### config.mk
export PLATFORM = ihp-sg13g2
export DESIGN_NAME = imem_port_arbiter
export DESIGN_NICKNAME = d
export VERILOG_FILES = /design/src/rtl/imem_port_arbiter.sv
export SDC_FILE = /design/constraint.sdc
export NUM_CORES = 1
export LEC_CHECK = 0
export BUFFER_PORTS_ARGS = -buffer_cell sg13g2_buf_2
export CAP_MARGIN = 20
export CORE_ASPECT_RATIO = 0.7
export CORE_MARGIN = 25
export CORE_UTILIZATION = 26
export DETAILED_ROUTE_END_ITERATION = 16
export GPL_ROUTABILITY_DRIVEN = 0
export PLACE_DENSITY = 0.82
export SETUP_SLACK_MARGIN = 0.15
export SYNTH_ARGS = -nofsm -noshare
export SYNTH_HDL_FRONTEND = slang
export SYNTH_SLANG_ARGS = --single-unit
### constraint.sdc
create_clock -name clock -period 1.1 [get_ports clock]
set_clock_uncertainty 0.1 [all_clocks]
set_input_delay 0.055 -clock clock [delete_from_list [all_inputs] [get_ports clock]]
set_output_delay 0.055 -clock clock [all_outputs]
set_load 0.05 [all_outputs]
### src/rtl/imem_port_arbiter.sv
// Shares the single instruction-memory port between fetch (read-only) and a program loader (read/write).
// Optional IMEM_BOOT_HOLD_EN: reset enters BOOT and fetch is held until the loader raises ld_boot_done_c.
module imem_port_arbiter #(
  parameter int ADDRESS_SIZE   = 32,
  parameter int DATA_SIZE      = 32,
  parameter int MAX_LOAD_BURST = 8,
  localparam int CNT_W         = $clog2(MAX_LOAD_BURST + 1)
) (
  input  logic                    clock,
  input  logic                    reset_n,
  input  logic                    fetch_req_c,
  input  logic [ADDRESS_SIZE-1:0] fetch_addr,
  output logic [DATA_SIZE-1:0]    fetch_data,
  output logic                    fetch_stall_c,
  input  logic                    ld_req_c,
  input  logic                    ld_we,
  input  logic [ADDRESS_SIZE-1:0] ld_addr,
  input  logic [DATA_SIZE-1:0]    ld_wdata,
  input  logic                    ld_boot_done_c,
  output logic                    ld_gnt_c,
  output logic [DATA_SIZE-1:0]    ld_rdata,
  input  logic [DATA_SIZE-1:0]    im_read_data,
  output logic [ADDRESS_SIZE-1:0] im_read_address,
  output logic                    im_write_enable,
  output logic [DATA_SIZE-1:0]    im_write_data,
  output logic [1:0]              dbg_state_o,
  output logic [CNT_W-1:0]        dbg_burst_cnt_o
);

  // Handshake: the loader holds ld_req_c and its operands until ld_gnt_c; a granted access completes
  // in that same cycle (read data is combinational). Fetch holds its PC while fetch_stall_c is high.

  typedef enum logic [1:0] {
    ST_FETCH = 2'd0,
    ST_LOAD  = 2'd1,
    ST_BOOT  = 2'd2
  } state_e;

`ifdef IMEM_BOOT_HOLD_EN
  localparam state_e RESET_STATE = ST_BOOT;
`else
  localparam state_e RESET_STATE = ST_FETCH;
  logic unused_boot_done;
  assign unused_boot_done = ld_boot_done_c;
`endif

  localparam logic [CNT_W-1:0] CNT_MAX = CNT_W'(MAX_LOAD_BURST);

  state_e           state_q, state_d;
  logic [CNT_W-1:0] burst_cnt_q, burst_cnt_d;
  logic [CNT_W-1:0] cnt_inc;
  logic             loader_sel;

  always_ff @(posedge clock) begin
    if (!reset_n) begin
      state_q     <= RESET_STATE;
      burst_cnt_q <= '0;
    end else begin
      state_q     <= state_d;
      burst_cnt_q <= burst_cnt_d;
    end
  end

  // Only grants made while fetch is waiting count toward the forced yield.
  always_comb begin
    state_d     = state_q;
    burst_cnt_d = burst_cnt_q;
    cnt_inc     = burst_cnt_q + CNT_W'(1);
    case (state_q)
      ST_FETCH: begin
        if (ld_req_c) begin
          state_d     = ST_LOAD;
          burst_cnt_d = '0;
        end
      end
      ST_LOAD: begin
        if (!ld_req_c) begin
          state_d = ST_FETCH;
        end else if (fetch_req_c) begin
          burst_cnt_d = cnt_inc;
          if (cnt_inc == CNT_MAX) state_d = ST_FETCH;
        end
      end
`ifdef IMEM_BOOT_HOLD_EN
      ST_BOOT: begin
        if (ld_boot_done_c) state_d = ST_FETCH;
      end
`endif
      default: state_d = ST_FETCH;
    endcase
  end

  assign loader_sel      = (state_q != ST_FETCH);
  assign im_read_address = loader_sel ? ld_addr : fetch_addr;
  assign ld_gnt_c        = reset_n & loader_sel & ld_req_c;
  assign fetch_stall_c   = loader_sel & fetch_req_c;
  assign im_write_enable = ld_gnt_c & ld_we;
  assign im_write_data   = ld_wdata;
  assign fetch_data      = im_read_data;
  assign ld_rdata        = im_read_data;

  assign dbg_state_o     = state_q;
  assign dbg_burst_cnt_o = burst_cnt_q;

endmodule

==> results of run 1 <==
-- report_power, final --
group | internal, mW | total (mW) | switching [mW]
clock network | 0.102 | 0.150 | 0.0484
registers | 0.251 | 0.255 | 0.00402
logic | 0.298 | 0.572 | 0.274
total | 0.651 | 0.977 | 0.326
-- registers in the layout (all words and copies together) (netlist names) --
| signal | flops |
|---|---|
| dbg_burst_cnt_o | 4 |
| dbg_state_o | 1 |
-- worst paths after layout --
path / slack [ns] / end / start
max: 0.07 / im_read_address[11] / dbg_state_o[0]$_SDFFE_PN0P_
min: 0.01 / im_write_data[1] / ld_wdata[1]
max reg2reg: 0.08 / dbg_burst_cnt_o[3]$_SDFFE_PN0P_ / dbg_state_o[0]$_SDFFE_PN0P_
min reg2reg: 0.23 / dbg_burst_cnt_o[2]$_SDFFE_PN0P_ / dbg_burst_cnt_o[2]$_SDFFE_PN0P_
-- worst max-delay path: cells and delay by family, from the launching register on --
family	cells	cell delay, ns
buffers and inverters	3	0.29
DFF	1	0.24
muxes	1	0.19
-- stage by stage --
step                      area, um^2  cells  total power [mW]
final                           2970    206             0.977
after global routing            2970    206              1.02
after CTS                       2690    200             0.920
after detailed placement        2270    188             0.690
after global placement          2270    188             0.685
after floorplan                 1960    175             0.885
-- routing by layer --
metal   GRT usage [%]  vias up  wire length [um]
Metal5              0        -                 0
Metal4         0.0763        0                 6
Metal3           8.38        4              3380
Metal2           11.5      542              3890
Metal1              -      529                 -
-- timing repair --
item | in CTS | in global routing
pin swaps | 0 | 3
setup endpoints to repair | 31 | 38
setup buffers | 8 | 6
gates resized for setup | 45 | 29
-- layout make-up --
cell class,instances,area (um^2)
Clock buffer,3,43.5
Clock inverter,1,5.44
Fill cell,439,3950
Inverter,3,29.0
Multi-Input combinational cell,59,873
Sequential cell,5,252
Tie cell,6,43.5
Timing Repair Buffer,129,1730
-- synth_stat cells --
library cell	count
nor3_1	3
tielo	1
or4_1	1
buf_1	98
and2_1	3
nand2b_1	1
nand4_1	1
buf_4	3
nand2_1	6
buf_8	1
tiehi	1
nand3b_1	3
a21o_1	1
inv_1	3
mux2_1	34
nand3_1	1
dfrbpq_1	5
a21oi_2	1
a21oi_1	3
a22oi_1	1
-- kinds of logic after synthesis --
family	synth area share, %
buffers and inverters	41.5
multiplexers	32.2
AND/OR/NAND/NOR	9.38
AO/OA/AOI/OAI	3.41
flip-flops	12.8
other	0.758
==> impl_metrics.toml, run 1 <==
[power]
ir_worst_vdd_mv = 6.71
leakagePower_nw = 280
power_density_nw_per_um2 = 329

[timing]
hold_ws_ns = 0.0100
max_freq_mhz = 968
setup_viol = 0
period_share_pct = 93.9
slew_violations = 0
finalSetupTns_ns = 0
rsz0062_at_grt = "yes"
period_minus_slack_ns = 1.03
tightest_slew_ns = 0.154
drv_fanout = 0
fin_ws_ns = 0.0670
slew_headroom_pct = 93.9
hold_viol = 0

[global_route]
grt_pass1_vias = 1109
grt_pass1_wl_mm = 9.53
grt_usage_pct = 4.89
grt_max_degree = 9
grt_antenna_before_repair = 0
overflow = 0

[clock_network]
clock_path_buffers = 2
htree_levels = 1
cts_root_buf = "buf_4"
cts_inserted_buffers = 3
cts_tree = "done"
insertion_delay_ns = 0.16
clkTransAtPathRegs_ns = 0.03
cts.sinks = 5
holdBufCountCts = 0

[placed_design]
pre_cts_slack_ns = 0.151
port_buffers = 108
dp_hpwl_mm = 6.07

[synth]
synth_cell_types = 20
synthCells = 171
synth-seq-cells = 5
netlist_top_cells_area = "buf_1, mux2_1, dfrbpq_1"
yosys.area.top_type = "buf_1"
synth_top_area_share_pct = 37.1
netlist_area_um2 = 1920
ys_seq_area_share_pct = 12.8
syn_area_per_cell_um2 = 11.2
ys_warn_count = 1

[critical_path]
critical_path.max_stage_delay_ns = 0.24
critPathSlowestCell = "dfrbpq_2"
cp.arrival_ns = 0.88
reg2reg_depth = 6
worstPathCellList = "buf_2 > buf_8 > mux2_2 > buf_8"
crit_top_cell = "buf_8"
critPathCaptureType = "output port"
worstSetupPathType = "reg2out"
cp-start-kind = "register"
cp_data_required_time_ns = 0.94
crit_fanout = 8

[cells_and_area]
final_common_cell = "buf_2"
drive_gt1_share_pct = 65.5
num_antenna_cells = 0
synthToLayoutAreaGrowth_pct = 55.2
layout_common_cells = "buf_2, mux2_1, buf_8, buf_4"
final_util_pct = 43.0
num-nets-final = 341

[routing]
first_pass_iters = 4
via_per_inst = 5.22
drt_iter0_drc = 52
via_count = 1075
route.detailed.drc = 0
wl_per_cell_um = 35.3
ant_nets = 0
routed_wl_mm = 7.27

[floorplanning]
die_y_um = 122
num_tap_cells = 0
die_area_um2 = 18600
pin_count = 271
chipWidth_um = 153
core.rowCount = 18
initial_utilization_pct = 27.7
core_area_um2 = 6920

[status]
outcome = "complete, no violations"

[hold_path]
whs_path_depth = 0
worstHoldPathType = "in2out"

[run]
drv_cap = 0
No activity file was read; power rests on OpenSTA's default activity.
==> run 2, diff against run 1 <==
--- a/config.mk
+++ b/config.mk
@@ -5,7 +5,7 @@
 export SDC_FILE = /design/constraint.sdc
 export NUM_CORES = 1
 export LEC_CHECK = 0
-export BUFFER_PORTS_ARGS = -buffer_cell sg13g2_buf_2
+export BUFFER_PORTS_ARGS = -buffer_cell sg13g2_buf_4
 export CAP_MARGIN = 20
 export CORE_ASPECT_RATIO = 0.7
 export CORE_MARGIN = 25
==> run 2 against run 1 <==
  * Final cell count down 1.9%
  * Total power grew 3.3%
  * Clock power grew 3%
  * Critical path type unchanged
==> impl_metrics.toml, run 2 (synthesized netlist as in run 1, its figures left out) <==
[cells_and_area]
synthToLayoutAreaGrowth_pct = 69.0
fillCellCount = 399
largest_reg_flops = 4
regArea_um2 = 252
num_antenna_cells = 0
drive_gt1_share_pct = 65.3
final_common_cell = "buf_4"
multi_input_area_um2 = 871
layout_common_cells = "buf_4, mux2_1, buf_8, nand2_1"
num-nets-final = 337

[critical_path]
crit_fanout = 7
crit_top_cell = "buf_8"
r2r_slack_ns = 0.23
critical_path.max_stage_delay_ns = 0.23
cp_data_required_time_ns = 0.94
critPathCaptureType = "output port"
critPathSlowestCell = "dfrbpq_2"
worstSetupPathType = "reg2out"
cp.arrival_ns = 0.85
worstPathCellList = "buf_8 > buf_16 > mux2_1 > buf_8"
cp-start-kind = "register"

[floorplanning]
num_tap_cells = 0
die_y_um = 122
chipWidth_um = 153
core.rowCount = 18
pin_count = 271
die_area_um2 = 18600
core_area_um2 = 6920
initial_utilization_pct = 27.7

[clock_network]
htree_levels = 1
cts_inserted_buffers = 3
insertion_delay_ns = 0.16
holdBufCountCts = 0
clkTransAtPathRegs_ns = 0.03
cts_tree = "done"
clock_path_buffers = 2
cts.sinks = 5
cts_root_buf = "buf_4"

[timing]
slew_headroom_pct = 94.2
period_share_pct = 91.2
fin_ws_ns = 0.0964
period_minus_slack_ns = 1.00
slew_violations = 0
finalSetupTns_ns = 0
hold_viol = 0
setup_viol = 0
tightest_slew_ns = 0.146
drv_fanout = 0
max_freq_mhz = 996
hold_ws_ns = 0.0100
rsz0062_at_grt = "yes"

[power]
ir_worst_vdd_mv = 1.79
finalPower_mw = 1.01
power_density_nw_per_um2 = 312
leakagePower_nw = 273

[global_route]
grt_pass1_wl_mm = 9.60
overflow = 0
grt_max_degree = 9
grt_pass1_vias = 1139
grt_antenna_before_repair = 0
grt_usage_pct = 4.91

[routing]
ant_nets = 0
via_per_inst = 5.11
drt_iter0_drc = 37
wl_per_cell_um = 36.6
via_count = 1032
first_pass_iters = 4
routed_wl_mm = 7.39
route.detailed.drc = 0

[placed_design]
port_buffers = 108
pre_cts_slack_ns = 0.153
dp_hpwl_mm = 6.44

[run]
drv_cap = 0

[hold_path]
worstHoldPathType = "in2out"

[status]
outcome = "complete, no violations"
[run 2: changes by cell type in the layout (fill, tap and decap cells not counted), sizes merged]
cell	before	now
buf	132	128
[run 2: power breakdown]
part | internal [mW] | switching (mW)
Clock | 0.102 | 0.0528
Combinational | 0.333 | 0.268
Sequential | 0.251 | 0.00353
[run 2: repair_timing]
action	in CTS	in global routing
setup endpoints to repair	33	35
gates resized for setup	17	18
setup buffers	9	1
[run 2: layout make-up]
cell class / instances / area share, %
Multi-Input combinational cell: 59 / 26.9
Inverter: 3 / 0.672
Clock buffer: 3 / 1.34
Timing Repair Buffer: 125 / 61.8
Tie cell: 6 / 1.34
Clock inverter: 1 / 0.168
Sequential cell: 5 / 7.79
[run 2: metrics by stage]
stage | util (%) | instance area (um^2) | cells
global placement | 40.8 | 2830 | 188
global route | 46.8 | 3240 | 202
detailed placement | 40.8 | 2830 | 188
finish | 46.8 | 3240 | 202
CTS | 44.5 | 3080 | 201
floorplan | - | 1960 | 175
[run 2: path summary, 6_finish.rpt]
check,start,end,cells past startpoint
worst min register to register,dbg_burst_cnt_o[2]$_SDFFE_PN0P_,dbg_burst_cnt_o[2]$_SDFFE_PN0P_,2
worst max register to register,dbg_state_o[0]$_SDFFE_PN0P_,dbg_burst_cnt_o[2]$_SDFFE_PN0P_,4
worst max-delay path,dbg_state_o[0]$_SDFFE_PN0P_,im_read_address[2],4
worst min-delay path,ld_wdata[1],im_write_data[1],0
[run 2: routing by layer]
layer   wire [um]  global-route usage (%)  vias to the layer above  part of all wire, %
Metal1          -                       -                      525                    -
Metal2       3790                    11.0                      501                   51
Metal3       3580                    8.84                        6                   48
Metal5          0                       0                        -                    0
Metal4         22                  0.0763                        0                 0.30
[run 2: worst max-delay path: cells and delay by family, from the launching register on]
family	cells	cell delay, ns
muxes	1	0.18
DFF	1	0.23
buffers and inverters	3	0.28
==> run 3, diff against run 2 <==
--- a/config.mk
+++ b/config.mk
@@ -7,12 +7,14 @@
 export LEC_CHECK = 0
 export BUFFER_PORTS_ARGS = -buffer_cell sg13g2_buf_4
 export CAP_MARGIN = 20
+export CELL_PAD_IN_SITES_DETAIL_PLACEMENT = 2
+export CELL_PAD_IN_SITES_GLOBAL_PLACEMENT = 2
 export CORE_ASPECT_RATIO = 0.7
 export CORE_MARGIN = 25
-export CORE_UTILIZATION = 26
+export CORE_UTILIZATION = 10
 export DETAILED_ROUTE_END_ITERATION = 16
 export GPL_ROUTABILITY_DRIVEN = 0
-export PLACE_DENSITY = 0.82
+export PLACE_DENSITY_LB_ADDON = 0.1
 export SETUP_SLACK_MARGIN = 0.15
 export SYNTH_ARGS = -nofsm -noshare
 export SYNTH_HDL_FRONTEND = slang
==> run 3 against run 2 <==
  * Core utilization down 30 points
  * Highest routed layer is now Metal3
  * Via count down 4.2%
  * Sequential cell count unchanged
  * Sequential share of layout area up 0.32 points
  * Global-route usage down 2.1 points
  * Largest power group unchanged
==> impl_metrics.toml, run 3 (synthesized netlist as in run 1, its figures left out) <==
[status]
outcome = "complete, no violations"

[timing]
slew_headroom_pct = 94.1
period_share_pct = 87.3
slew_violations = 0
drv_fanout = 0
finalSetupTns_ns = 0
tightest_slew_ns = 0.149
fin_ws_ns = 0.139
setup_viol = 0
period_minus_slack_ns = 0.961
max_freq_mhz = 1040
hold_viol = 0
rsz0062_at_grt = "yes"
hold_ws_ns = 0.0100

[global_route]
grt_pass1_wl_mm = 11.0
overflow = 0
grt_max_degree = 9
grt_pass1_vias = 1210
grt_usage_pct = 2.80
grt_antenna_before_repair = 0

[floorplanning]
initial_utilization_pct = 10.3
die_area_um2 = 35700
die_y_um = 166
core_area_um2 = 18700
chipWidth_um = 215
pin_count = 271
num_tap_cells = 0
core.rowCount = 30

[critical_path]
critPathSlowestCell = "dfrbpq_2"
cp-start-kind = "register"
crit_top_cell = "buf_8"
cp_top_family = "buffers and inverters"
cp.arrival_ns = 0.81
worstPathCellList = "buf_8 > buf_16 > mux2_1 > buf_8"
crit_buf_inv = 3
worstSetupPathType = "reg2out"
critPathCaptureType = "output port"
crit_fanout = 8
cp_data_required_time_ns = 0.94
r2r_slack_ns = 0.16
reg2reg_depth = 5
critical_path.max_stage_delay_ns = 0.23
reg2reg_to = "dbg_burst_cnt_o[2]$_SDFFE_PN0P_"
regToRegStartpoint = "dbg_state_o[0]$_SDFFE_PN0P_"

[clock_network]
clkTransAtPathRegs_ns = 0.02
holdBufCountCts = 0
clock_path_buffers = 2
cts.sinks = 5
htree_levels = 1
insertion_delay_ns = 0.12
cts_root_buf = "buf_8"
cts_tree = "done"
cts_inserted_buffers = 3

[power]
power_density_nw_per_um2 = 351
switchingPower_mw = 0.335
power_frac_seq_pct = 23.4
finalPower_mw = 1.09
pwr-share-clk_pct = 24.8
leakagePower_nw = 997
switching_share_pct = 30.7
ir_worst_vdd_mv = 2.20
p_int_mw = 0.755
comb_power_share_pct = 51.8

[routing]
routed_wl_mm = 7.79
first_pass_iters = 2
via_per_inst = 5.02
wl_metal4_um = 0
drt-metal2-wl_mm = 4.01
wl_per_cell_um = 39.5
ant_nets = 0
wl_metal3_mm = 3.78
route.detailed.drc = 0
drt_iter0_drc = 36
via_count = 989
top_layer_used = "Metal3"

[placed_design]
port_buffers = 108
dp_hpwl_mm = 7.15
pre_cts_slack_ns = 0.120

[hold_path]
hold_end = "im_write_data[14]"
worstHoldPathType = "in2out"
whs_path_depth = 0
min_from = "ld_wdata[14]"

[cells_and_area]
synthToLayoutAreaGrowth_pct = 62.4
num_antenna_cells = 0
num-nets-final = 332
fillCellCount = 1408
drive_gt1_share_pct = 65.0
final_common_cell = "buf_4"
layout_common_cells = "buf_4, mux2_1, buf_8, nand2_1, tiehi"
largest_reg_flops = 4

[run]
drv_cap = 0
-- run 3: cell types whose count changed in the layout (fill, tap and decap cells not counted) --
cell   change
buf_1      -1
buf_2      -2
buf_4      +6
buf_8      -8
-- run 3: cell type report --
class,instances,area [um^2],area share (%)
multi-input cells,59,871,28.0
clock inverters,1,5.44,0.175
tie cells,6,43.5,1.40
clock buffers,3,70.8,2.27
inverters,3,21.8,0.700
flip-flops and latches,5,252,8.10
repair buffers,120,1850,59.4
-- run 3: worst max-delay path by stage --
stage	startpoint	endpoint	slack (ns)	cells past startpoint
floorplan	dbg_state_o[0]$_SDFFE_PN0P_	im_write_enable	0.15	3
global placement	dbg_state_o[0]$_SDFFE_PN0P_	im_read_address[2]	0.14	3
detailed placement	dbg_state_o[0]$_SDFFE_PN0P_	im_read_address[1]	0.12	3
CTS	dbg_state_o[0]$_SDFFE_PN0P_	im_read_address[12]	0.11	4
global route	dbg_state_o[0]$_SDFFE_PN0P_	im_read_address[2]	0.08	3
finish	dbg_state_o[0]$_SDFFE_PN0P_	im_read_address[17]	0.14	4
-- run 3: power groups by stage --
stage	Combinational, mW	Clock, mW	Sequential [mW]
after floorplan	0.628	0	0.257
after global placement	0.527	0	0.258
after detailed placement	0.531	0	0.259
after CTS	0.543	0.279	0.255
after global routing	0.595	0.293	0.256
final	0.565	0.271	0.255
-- run 3: stage by stage --
stage                     util (%)  cell area, um^2  instances
after detailed placement      15.1             2820        187
after global routing          16.7             3110        197
after global placement        15.1             2820        187
after CTS                     15.9             2970        195
after floorplan                  -             1960        175
final                         16.7             3110        197
-- run 3: repair_timing --
item,4_1_cts,5_1_grt
pin swaps,2,2
resized for setup,9,10
setup buffers,4,2
setup endpoints to repair,34,37
-- run 3: routing by layer --
layer   GRT usage, %  vias to the layer above
Metal1             -                      512
Metal2          6.36                      477
Metal3          4.94                        0
Metal4        0.0240                        0
Metal5             0                        -
